File: src/rtl/seq_detect_pkg.sv
`default_nettype none
// ============================================================================
//  Module      : seq_detect_pkg
//  Description : Shared elaboration-time helpers for the serial sequence
//                detector: state-register width, KMP failure function and
//                the pattern-automaton next-state function.
//  Revision    : 1.0  initial release
// ============================================================================
package seq_detect_pkg;

    // Largest supported pattern; patterns are zero-extended to this width
    // when handed to the helper functions.
    localparam int c_max_seq_len = 16;

    // Bits needed to encode states 0..seq_len, i.e. clog2(seq_len + 1).
    function automatic int state_width(input int seq_len);
        int w;
        int v;
        w = 0;
        v = seq_len;
        while (v > 0) begin
            w++;
            v = v >> 1;
        end
        if (w < 1) w = 1;
        return w;
    endfunction

    // Bit i of the pattern in arrival order (i = 0 is the first bit, the MSB).
    function automatic logic pat_bit(input logic [c_max_seq_len-1:0] pattern,
                                     input int seq_len, input int i);
        logic [c_max_seq_len-1:0] t;
        t = pattern >> (seq_len - 1 - i);
        return t[0];
    endfunction

    // Length of the longest proper prefix of pattern[0..k-1] that is also a
    // suffix of it.
    function automatic int fail(input logic [c_max_seq_len-1:0] pattern,
                                input int seq_len, input int k);
        int  res;
        bit  found;
        bit  ok;
        res   = 0;
        found = 1'b0;
        for (int l = k - 1; l >= 1; l--) begin
            if (!found) begin
                ok = 1'b1;
                for (int j = 0; j < l; j++) begin
                    if (pat_bit(pattern, seq_len, j) != pat_bit(pattern, seq_len, k - l + j))
                        ok = 1'b0;
                end
                if (ok) begin
                    res   = l;
                    found = 1'b1;
                end
            end
        end
        return res;
    endfunction

    // Matched length after receiving bit b in state 'state'. State seq_len is
    // DETECT, which restarts from M0 or, when overlapping, from M(fail(seq_len)).
    // The result is the longest pattern prefix that is a suffix of the
    // received stream, which is exactly the KMP automaton transition.
    function automatic int next_state(input logic [c_max_seq_len-1:0] pattern,
                                      input int seq_len, input int overlap,
                                      input int state, input logic b);
        int  k;
        int  res;
        bit  found;
        bit  ok;
        k = state;
        if (state >= seq_len)
            k = (overlap != 0) ? fail(pattern, seq_len, seq_len) : 0;
        res   = 0;
        found = 1'b0;
        for (int l = k + 1; l >= 1; l--) begin
            if (!found) begin
                ok = (pat_bit(pattern, seq_len, l - 1) == b);
                for (int j = 0; j < l - 1; j++) begin
                    if (pat_bit(pattern, seq_len, j) != pat_bit(pattern, seq_len, k - l + 1 + j))
                        ok = 1'b0;
                end
                if (ok) begin
                    res   = l;
                    found = 1'b1;
                end
            end
        end
        return res;
    endfunction

endpackage
`default_nettype wire

File: src/rtl/seq_detect_param_counter.sv
`default_nettype none
// ============================================================================
//  Module      : seq_match_counter
//  Description : Saturating up-counter; counts one per cycle with inc high
//                and sticks at all-ones instead of wrapping.
//  Revision    : 1.0  initial release
// ============================================================================
module seq_match_counter #(
    parameter int CNT_W = 8
) (
    input  logic             clk,
    input  logic             rst_n,
    input  logic             inc,
    output logic [CNT_W-1:0] count
);

    logic [CNT_W-1:0] count_q;
    logic [CNT_W-1:0] count_d;

    // Increment unless already saturated.
    always_comb begin
        count_d = count_q;
        if (inc && (count_q != {CNT_W{1'b1}}))
            count_d = count_q + 1'b1;
    end

    // Count register, cleared asynchronously.
    always_ff @(posedge clk or negedge rst_n) begin
        if (!rst_n) count_q <= '0;
        else        count_q <= count_d;
    end

    assign count = count_q;

endmodule
`default_nettype wire

File: src/rtl/seq_detect_param.sv
`default_nettype none
// ============================================================================
//  Module      : seq_detect_param
//  Description : Parameterised Moore serial-pattern detector (KMP automaton)
//                with optional saturating match counter.
//                Define SEQ_DETECT_CNT_EN to build the match counter;
//                otherwise match_count is tied to zero.
//  Revision    : 1.0  initial release
// ============================================================================
module seq_detect_param
    import seq_detect_pkg::*;
#(
    parameter int                SEQ_LEN = 4,
    parameter logic [SEQ_LEN-1:0] PATTERN = 4'b1011,
    parameter int                OVERLAP = 0,
    parameter int                CNT_W   = 8
) (
    input  logic             clk,
    input  logic             rst_n,
    input  logic             data_in,
    input  logic             valid_in,
    output logic             out,
    output logic [CNT_W-1:0] match_count
);

    // State k = number of pattern bits matched; SEQ_LEN is DETECT.
    localparam int                          c_state_w   = state_width(SEQ_LEN);
    localparam int                          c_num_codes = 1 << c_state_w;
    localparam logic [c_max_seq_len-1:0]    c_pattern   = c_max_seq_len'(PATTERN);
    localparam logic [c_state_w-1:0]        c_st_m0     = '0;
    localparam logic [c_state_w-1:0]        c_st_detect = c_state_w'(SEQ_LEN);

    if ((SEQ_LEN < 2) || (SEQ_LEN > c_max_seq_len)) begin : g_bad_seq_len
        $error("seq_detect_param: SEQ_LEN=%0d outside legal range 2..16", SEQ_LEN);
    end

    logic [c_state_w-1:0] state_q;
    logic [c_state_w-1:0] state_d;

    // Transition table resolved at elaboration; unused codes fall back to M0.
    logic [c_state_w-1:0] w_nxt_on0 [c_num_codes];
    logic [c_state_w-1:0] w_nxt_on1 [c_num_codes];

    for (genvar s = 0; s < c_num_codes; s++) begin : g_next_tbl
        if (s <= SEQ_LEN) begin : g_used
            localparam logic [c_state_w-1:0] c_on0 =
                c_state_w'(next_state(c_pattern, SEQ_LEN, OVERLAP, s, 1'b0));
            localparam logic [c_state_w-1:0] c_on1 =
                c_state_w'(next_state(c_pattern, SEQ_LEN, OVERLAP, s, 1'b1));
            assign w_nxt_on0[s] = c_on0;
            assign w_nxt_on1[s] = c_on1;
        end else begin : g_unused
            assign w_nxt_on0[s] = c_st_m0;
            assign w_nxt_on1[s] = c_st_m0;
        end
    end

    // State register: async clear drops any partial match.
    always_ff @(posedge clk or negedge rst_n) begin
        if (!rst_n) state_q <= c_st_m0;
        else        state_q <= state_d;
    end

    // Next state: advance only on accepted bits, hold otherwise.
    always_comb begin
        state_d = state_q;
        if (valid_in)
            state_d = data_in ? w_nxt_on1[state_q] : w_nxt_on0[state_q];
    end

    // Moore output: depends on the state register only.
    always_comb begin
        out = (state_q == c_st_detect);
    end

`ifdef SEQ_DETECT_CNT_EN
    logic w_inc;
    assign w_inc = valid_in && (state_d == c_st_detect);

    seq_match_counter #(
        .CNT_W (CNT_W)
    ) u_match_counter (
        .clk   (clk),
        .rst_n (rst_n),
        .inc   (w_inc),
        .count (match_count)
    );
`else
    assign match_count = '0;
`endif

endmodule
`default_nettype wire

File: config.mk
export PLATFORM = asap7
export DESIGN_NAME = seq_detect_param
export DESIGN_NICKNAME = d
export VERILOG_FILES = /design/src/rtl/seq_detect_pkg.sv /design/src/rtl/seq_detect_param_counter.sv /design/src/rtl/seq_detect_param.sv
export SDC_FILE = /design/constraint.sdc
export NUM_CORES = 1
export LEC_CHECK = 0
export BUFFER_PORTS_ARGS = -buffer_cell BUFx2_ASAP7_75t_R
export CAP_MARGIN = 20
export CORE_AREA = 1.2 1.2 5.3 5.5
export CORNER = BC
export CTS_BUF_LIST = BUFx16f_ASAP7_75t_R
export DETAILED_ROUTE_END_ITERATION = 12
export DIE_AREA = 0 0 6.5 6.7
export SYNTH_ARGS = -nofsm -noshare
export SYNTH_HDL_FRONTEND = slang
export SYNTH_SLANG_ARGS = --single-unit
File: constraint.sdc
# times in ps, capacitances in fF
create_clock -name clk -period 270 [get_ports clk]
set_input_delay 0 -clock clk [delete_from_list [all_inputs] [get_ports clk]]
set_output_delay 0 -clock clk [all_outputs]
set_load 1 [all_outputs]
==> results of run 1 <==
-- stage by stage --
stage | power (uW) | cells
6_report | 156 | 74
5_1_grt | 161 | 74
4_1_cts | 157 | 74
3_5_place_dp | 34.4 | 63
3_3_place_gp | 34.5 | 63
2_1_floorplan | 33.5 | 37
-- routing by layer --
layer	part of all wire (%)	vias to the layer above	track usage (%)
M7	0	-	0
M6	0	0	0
M5	12	0	2.78
M4	12	9	1.07
M3	39	24	2.97
M2	35	136	4.02
M1	-	105	-
-- worst max-delay path by stage --
stage	end	from	slack, ps
finish	state_q[0]	state_q[0]	141
global placement	state_q[0]	state_q[0]	143
floorplan	state_q[0]	state_q[0]	146
global route	out	state_q[2]	138
detailed placement	state_q[0]	state_q[0]	143
CTS	state_q[0]	state_q[0]	142
-- area by class of cell --
cell class                 count  area share (%)
multi-input combinational     12            21.6
sequential                     3            20.1
clock buffer                   3            17.0
tap                           30            15.5
timing repair buffer          11            14.2
tie                           11            8.51
inverter                       3            2.32
clock inverter                 1           0.773
-- power by group --
group          internal (uW)  switching (uW)
Sequential              16.7            4.62
Clock                    102            17.8
Combinational           8.39            7.00
Total                    127            29.4
-- cell usage in the layout, fill, tap and decap left out --
cell	instances
AND2x2	1
AND3x1	2
AND4x1	1
BUFx16f	3
BUFx2	11
DFFASRHQNx1	3
INVx1	4
NOR2x1	2
OA211x2	1
OAI21x1	1
OAI22x1	1
OR3x1	1
OR3x2	1
OR5x1	1
TIEHIx1	3
TIELOx1	8
-- worst min-delay path, stage by stage --
cell and delay (ps):
BUFx2 10, BUFx2 11, BUFx2 12, BUFx2 14
-- kinds of logic (layout without fill, tap and decap cells) --
kind of cell | after synthesis | after routing
compound gates | 3 | 3
flops | 3 | 3
buf+inv | 11 | 18
other cells | 2 | 11
simple gates | 9 | 9
==> results.py, run 1 <==
metrics = {
    "layout": {
        "n_antenna_cell": 0,
        "seq_area_um2": 1.14,
        "final_util_pct": 34.5,
        "drive_above_1_share_pct": 38.6,
        "largestRegisters": "state_q: 3 flops",
        "regMostFlops": "state_q",
        "area_growth_syn_to_layout_pct": 78.8,
        "multiInputGateArea_um2": 1.22,
        "largest_reg_flops": 3,
        "nets": 49,
        "num-fill-cells": 94,
        "fin_area_um2": 5.66,
    },
    "floorplanning": {
        "die_h_um": 6.70,
        "initial_core_util_pct": 19.3,
        "die_width_um": 6.50,
        "row_count": 15,
        "coreArea_um2": 16.4,
        "die_area_um2": 43.6,
        "io_pins": 13,
    },
    "synth": {
        "synth-compound-area-share_pct": 12.0,
        "synth_top_area_share_pct": 35.9,
        "synth_fa_ha_area_share_pct": 0,
        "syn_inst": 28,
        "synth_common_cells": "BUFx2, DFFASRHQNx1, INVx1",
        "syn_area_um2": 3.16,
        "ys_ff_latch": 3,
        "synthSimpleGateAreaFrac_pct": 26.7,
        "synth_warnings": 1,
        "synth_xor_area_share_pct": 0,
        "synth.area.top_cells": "DFFASRHQNx1, BUFx2, AND3x1",
        "synthFlopType": "DFFASRHQNx1",
        "synth_comb_area_leader": "simple AND/OR/NAND/NOR gates",
        "post-synth-top-count-cell": "BUFx2",
        "yosysTopAreaCell": "DFFASRHQNx1",
        "avgSynthCellArea_um2": 0.113,
        "synth_async_sr_flop_share_pct": 100,
        "yosysSeqAreaShare_pct": 35.9,
        "synth_cell_type_count": 15,
    },
    "worst_setup_path": {
        "max_stage_delay_ps": 52,
        "cp_num_buf_inv": 0,
        "critical_path_class": "flip-flop to flip-flop",
        "r2r-start": "state_q[0]",
        "cp_num_cells": 3,
        "reg2regPathDepth": 3,
        "cp_top_family": "flip-flops",
        "cp_slowest_cell": "DFFASRHQNx1",
        "path_cells": "AND2x2 > OA211x2 > OR3x2",
        "crit_path_start_kind": "flip-flop",
        "cp.arrival_ps": 150,
        "reg2reg_slack_ps": 141,
        "r2r_end": "state_q[0]",
        "worstSetupEndpointType": "flip-flop",
        "cp.required_ps": 292,
        "crit_fanout": 6,
    },
    "clocking": {
        "clk_latency_ps": 26,
        "hold_buffers": 7,
        "cts_resized": 0,
        "cts_buffer_depth": 2,
        "htreeDepth": 1,
        "cts_sinks": 3,
        "clk_pin_slew_worst_paths_ps": 5,
        "cts_tree": "built",
        "cts_setup_buffers": 0,
        "cts-root-buf": "BUFx16f",
        "cts_buffers": 3,
    },
    "routing": {
        "wl_m3_um": 26,
        "drc": 0,
        "wl_per_cell_um": 0.892,
        "routed-via-count": 274,
        "dr_wl_m4_um": 8,
        "wl_m2_um": 23,
        "drt_wl_total_um": 66,
        "ant_nets": 0,
        "viasPerCell": 3.70,
        "firstDrtPassIters": 2,
        "dr.first_iter.drc_count": 13,
    },
    "min_path": {
        "worstHoldPathType": "primary input to asynchronous set/reset pin",
    },
    "timing": {
        "slew_viol_final": 0,
        "fin_setup_tns_ps": 0,
        "worst_slew_pin_slew_ps": 37.9,
        "hold_viol": 0,
        "setup_ws_ps": 141,
        "holdWs_ps": 2.01,
        "max_freq_mhz": 7780,
        "rsz0062_at_grt": "false",
        "finalClockSkew_ps": 0.787,
        "layout_min_cycle_time_ps": 129,
        "maxSlewHeadroom_pct": 88.2,
        "setup_viol": 0,
        "fin_crit_sh_pct": 47.6,
    },
    "grt": {
        "grt_overflow": 0,
        "grt_pass1_wl_um": 107,
        "grt_pass1_vias": 278,
        "grt_max_degree": 7,
        "track_usage_pct": 2.12,
    },
    "power": {
        "leakagePower_uw": 0.00275,
        "p_per_area_nw_per_um2": 27600,
        "ir_worst_vdd_v": 0.00413,
    },
    "place": {
        "place_congestion": 0.451,
        "portBuffers": 4,
        "place_area_um2": 4.14,
        "place_ws_ps": 143,
        "dp_hpwl_um": 51.7,
    },
    "outcome": {
        "status": "complete, no violations",
    },
    "job": {
        "maxCapViolations": 0,
    },
}
Power figures use the tool's default switching activity.
==> run 2, diff against run 1 <==
==> constraint.sdc (replaced) <==
# times in ps, capacitances in fF
create_clock -name clk -period 120 [get_ports clk]
set_input_delay 0 -clock clk [delete_from_list [all_inputs] [get_ports clk]]
set_output_delay 0 -clock clk [all_outputs]
set_load 1 [all_outputs]
==> results.py, run 2 (same netlist as run 1, synthesis figures left out) <==
metrics = {
    "outcome": {
        "status": "complete, no violations",
    },
    "floorplanning": {
        "die_width_um": 6.50,
        "die_h_um": 6.70,
        "io_pins": 13,
        "coreArea_um2": 16.4,
        "die_area_um2": 43.6,
        "row_count": 15,
        "initial_core_util_pct": 19.3,
    },
    "layout": {
        "layout_commonest_cell": "BUFx2",
        "largest_reg_flops": 3,
        "post_layout_nonfiller_instances": 77,
        "area_growth_syn_to_layout_pct": 89.4,
        "nets": 52,
        "regMostFlops": "state_q",
        "largestRegisters": "state_q: 3 flops",
        "n_antenna_cell": 0,
        "drive_above_1_share_pct": 42.6,
        "final_util_pct": 36.5,
        "final_cell_mix": "BUFx2, TIELOx1, INVx1",
    },
    "power": {
        "p_total_uw": 363,
        "p_comb_share_pct": 13.6,
        "leakagePower_uw": 0.00320,
        "switchingPower_uw": 69.1,
        "swShare_pct": 19.0,
        "p_per_area_nw_per_um2": 60600,
        "power_frac_seq_pct": 12.2,
        "ir_worst_vdd_v": 0.0142,
        "pwr-share-clk_pct": 74.2,
        "intPower_uw": 294,
    },
    "clocking": {
        "cts_buffers": 3,
        "cts_sinks": 3,
        "cts_buffer_depth": 2,
        "clk_pin_slew_worst_paths_ps": 5,
        "cts_tree": "built",
        "cts-root-buf": "BUFx16f",
        "clk_latency_ps": 26,
        "htreeDepth": 1,
    },
    "worst_setup_path": {
        "cp_num_cells": 3,
        "path_cells": "BUFx3 > AND3x1 > BUFx3",
        "crit_fanout": 5,
        "max_stage_delay_ps": 41,
        "crit_top_cell": "BUFx3",
        "critical_path_class": "flip-flop to primary output",
        "cp_slowest_cell": "DFFASRHQNx1",
        "worstSetupEndpointType": "primary output",
        "cp_top_family": "flip-flops",
        "cp.required_ps": 120,
        "reg2regPathDepth": 4,
        "crit_path_start_kind": "flip-flop",
        "cp.arrival_ps": 117,
        "cp_num_buf_inv": 2,
    },
    "routing": {
        "wl_m3_um": 28,
        "drt_wl_total_um": 71,
        "drc": 0,
        "routed-via-count": 277,
        "wl_per_cell_um": 0.922,
        "dr_wl_m4_um": 8,
        "dr.first_iter.drc_count": 15,
        "firstDrtPassIters": 2,
        "viasPerCell": 3.60,
        "highest_layer": "M5",
        "wl_m2_um": 25,
        "ant_nets": 0,
    },
    "timing": {
        "maxSlewHeadroom_pct": 88.6,
        "setup_ws_ps": 2.66,
        "layout_min_cycle_time_ps": 117,
        "slew_viol_final": 0,
        "fin_crit_sh_pct": 97.8,
        "finalClockSkew_ps": 0.687,
        "holdWs_ps": 1.56,
        "rsz0062_at_grt": "true",
        "setup_viol": 0,
        "hold_viol": 0,
        "worst_slew_pin_slew_ps": 36.4,
        "max_freq_mhz": 8520,
    },
    "grt": {
        "grt_pass1_vias": 287,
        "track_usage_pct": 2.38,
        "grt_overflow": 0,
        "grt_max_degree": 6,
        "grt_pass1_wl_um": 112,
    },
    "place": {
        "portBuffers": 4,
        "place_inst": 65,
        "place_congestion": 0.446,
        "dp_hpwl_um": 53.1,
        "place_ws_ps": 5.49,
    },
    "min_path": {
        "worstHoldPathType": "primary input to asynchronous set/reset pin",
    },
    "job": {
        "maxCapViolations": 0,
    },
}
==> run 2: what timing repair did <==
item,4_1_cts,5_1_grt
gates resized for setup,0,1
hold buffers,7,0
endpoints found under the setup margin,0,2
setup buffers,0,1
hold endpoints to repair,5,0
==> run 2: layer usage <==
| metal | vias up | global-route usage [%] |
|---|---|---|
| M1 | 111 | - |
| M2 | 137 | 3.85 |
| M3 | 20 | 3.89 |
| M4 | 9 | 1.75 |
| M5 | 0 | 2.57 |
| M6 | 0 | 0 |
| M7 | - | 0 |
==> run 2: power groups by stage <==
stage / combinational, uW / sequential, uW / clock, uW
floorplan: 28.2 / 47.2 / 0
global placement: 39.9 / 44.7 / 0
finish: 49.5 / 44.3 / 269
global route: 52.5 / 45.3 / 277
detailed placement: 39.9 / 44.9 / 0
CTS: 45.0 / 44.6 / 270
==> run 2: layout make-up <==
class                   count  area (um^2)
clock buffers               3        0.962
clock inverters             1       0.0437
fillers                    96         10.4
inverters                   3        0.131
multi-input cells          12         1.22
flip-flops and latches      3         1.14
well taps                  30        0.875
tie cells                  11        0.481
repair buffers             14         1.14
==> run 2: path summary, 6_finish.rpt <==
| check | start | to | slack [ps] |
|---|---|---|---|
| min in group clk | data_in | state_q[1] | 9 |
| max in group asynchronous | rst_n | state_q[1] | 107 |
| setup / recovery | state_q[0] | out | 3 |
| setup reg to reg | state_q[0] | state_q[1] | 4 |
| hold reg to reg | state_q[1] | state_q[1] | 47 |
| hold / removal | rst_n | state_q[0] | 2 |
==> run 2: metrics by stage <==
step	instance area [um^2]	setup TNS, ps
6_report	5.99	0
5_1_grt	5.99	-3.60
4_1_cts	5.89	0
3_5_place_dp	4.37	0
3_3_place_gp	4.37	0
2_1_floorplan	3.56	-2.35
==> run 2: worst register-to-register path, delay by kind of cell, from the launching register on <==
family,cells,stage delay [ps]
flops,1,41
buf+inv,1,18
compound gates,1,12
simple gates,2,30
==> run 3, diff against run 2 <==
--- a/config.mk
+++ b/config.mk
@@ -12,6 +12,7 @@
 export CTS_BUF_LIST = BUFx16f_ASAP7_75t_R
 export DETAILED_ROUTE_END_ITERATION = 12
 export DIE_AREA = 0 0 6.5 6.7
+export REMOVE_ABC_BUFFERS = 1
 export SYNTH_ARGS = -nofsm -noshare
 export SYNTH_HDL_FRONTEND = slang
 export SYNTH_SLANG_ARGS = --single-unit
==> results.py, run 3 (same netlist as run 1, synthesis figures left out) <==
metrics = {
    "layout": {
        "drive_above_1_share_pct": 42.6,
        "post_layout_nonfiller_instances": 77,
        "fin_area_um2": 5.93,
        "regMostFlops": "state_q",
        "area_growth_syn_to_layout_pct": 87.5,
        "num-fill-cells": 83,
        "layout_commonest_cell": "BUFx2",
        "final_cell_mix": "BUFx2, TIELOx1, INVx1, BUFx3",
        "largest_reg_flops": 3,
        "largestRegisters": "state_q: 3 flops",
        "seq_area_um2": 1.14,
        "n_antenna_cell": 0,
        "final_util_pct": 36.2,
        "nets": 52,
        "multiInputGateArea_um2": 1.22,
    },
    "floorplanning": {
        "die_area_um2": 43.6,
        "row_count": 15,
        "die_h_um": 6.70,
        "io_pins": 13,
        "initial_core_util_pct": 19.3,
        "coreArea_um2": 16.4,
        "die_width_um": 6.50,
    },
    "outcome": {
        "status": "complete, no violations",
    },
    "min_path": {
        "worstHoldPathType": "primary input to asynchronous set/reset pin",
    },
    "power": {
        "power_frac_seq_pct": 12.1,
        "pwr-share-clk_pct": 74.5,
        "swShare_pct": 19.0,
        "leakagePower_uw": 0.00306,
        "intPower_uw": 293,
        "p_per_area_nw_per_um2": 60900,
        "p_comb_share_pct": 13.4,
        "ir_worst_vdd_v": 0.0215,
        "switchingPower_uw": 68.7,
    },
    "clocking": {
        "cts_buffer_depth": 2,
        "cts-root-buf": "BUFx16f",
        "htreeDepth": 1,
        "cts_sinks": 3,
        "cts_buffers": 3,
        "cts_tree": "built",
        "clk_latency_ps": 26,
        "clk_pin_slew_worst_paths_ps": 5,
    },
    "timing": {
        "max_freq_mhz": 8700,
        "holdWs_ps": 2.39,
        "hold_viol": 0,
        "setup_viol": 0,
        "fin_crit_sh_pct": 95.8,
        "slew_viol_final": 0,
        "layout_min_cycle_time_ps": 115,
        "worst_slew_pin_slew_ps": 36.5,
        "maxSlewHeadroom_pct": 88.6,
        "rsz0062_at_grt": "false",
        "finalClockSkew_ps": 0.636,
    },
    "routing": {
        "dr.first_iter.drc_count": 0,
        "routed-via-count": 289,
        "ant_nets": 0,
        "drt_wl_total_um": 67,
        "wl_per_cell_um": 0.870,
        "viasPerCell": 3.75,
        "drc": 0,
        "firstDrtPassIters": 1,
    },
    "place": {
        "portBuffers": 4,
        "place_inst": 65,
        "place_congestion": 0.449,
        "dp_hpwl_um": 51.9,
        "place_area_um2": 4.32,
    },
    "grt": {
        "track_usage_pct": 2.41,
        "grt_pass1_vias": 298,
        "grt_pass1_wl_um": 117,
        "grt_max_degree": 6,
        "grt_overflow": 0,
    },
    "worst_setup_path": {
        "crit_path_start_kind": "flip-flop",
        "worstSetupEndpointType": "primary output",
        "cp.arrival_ps": 115,
        "critical_path_class": "flip-flop to primary output",
        "crit_fanout": 5,
        "cp.required_ps": 120,
    },
    "job": {
        "maxCapViolations": 0,
    },
}
==> run 3: cell types whose count changed in the layout (fill, tap and decap cells not counted) <==
cell,previous run,this run
BUFx3,3,4
BUFx6f,1,0
==> run 3: cell type report <==
class / count / share of cell area, %
inverter: 3 / 2.21
clock buffer: 3 / 16.2
clock inverter: 1 / 0.737
tie: 11 / 8.11
timing repair buffer: 14 / 18.2
tap: 30 / 14.7
multi-input combinational: 12 / 20.6
sequential: 3 / 19.2
==> run 3: repair_timing <==
item                                    4_1_cts  5_1_grt
endpoints found under the hold margin         5        0
setup buffers                                 0        1
hold buffers                                  7        0
resized for setup                             0        1
endpoints found under the setup margin        0        1
==> run 3: final timing paths <==
path | start | endpoint | slack, ps | depth (start not counted)
worst max-delay path | state_q[0] | out | 5 | 3
max in group asynchronous | rst_n | state_q[0] | 107 | 4
min in group clk | data_in | state_q[1] | 8 | 4
worst min-delay path | rst_n | state_q[2] | 2 | 4
worst min register to register | state_q[1] | state_q[1] | 45 | 1
worst max register to register | state_q[2] | state_q[1] | 6 | 4
==> run 3: critical path, stage by stage (launching register included) <==
cell         delay, ps
DFFASRHQNx1         40
BUFx3               18
AND3x1              18
BUFx3               13
==> run 3: metrics by stage <==
step                setup slack, ps  total power, uW  TNS (ps)
floorplan                     -4.24             69.9     -4.24
global placement               7.32             83.0         0
detailed placement             7.51             82.9         0
CTS                            2.82              359         0
global route                  0.538              373         0
finish                         5.01              362         0
==> run 3: power by group through the flow <==
stage	Sequential (uW)	Clock [uW]	Combinational, uW
after floorplan	47.2	0	22.7
after global placement	44.2	0	38.8
after detailed placement	44.1	0	38.8
after CTS	43.9	272	43.9
after global routing	44.7	277	51.4
final	43.8	269	48.5
==> run 3: per-layer routing <==
layer,vias up,routed length [um],GRT usage (%)
M1,111,-,-
M2,143,23,3.77
M3,28,25,3.51
M4,7,11,2.62
M5,0,7,2.47
M6,0,0,0
M7,-,0,0
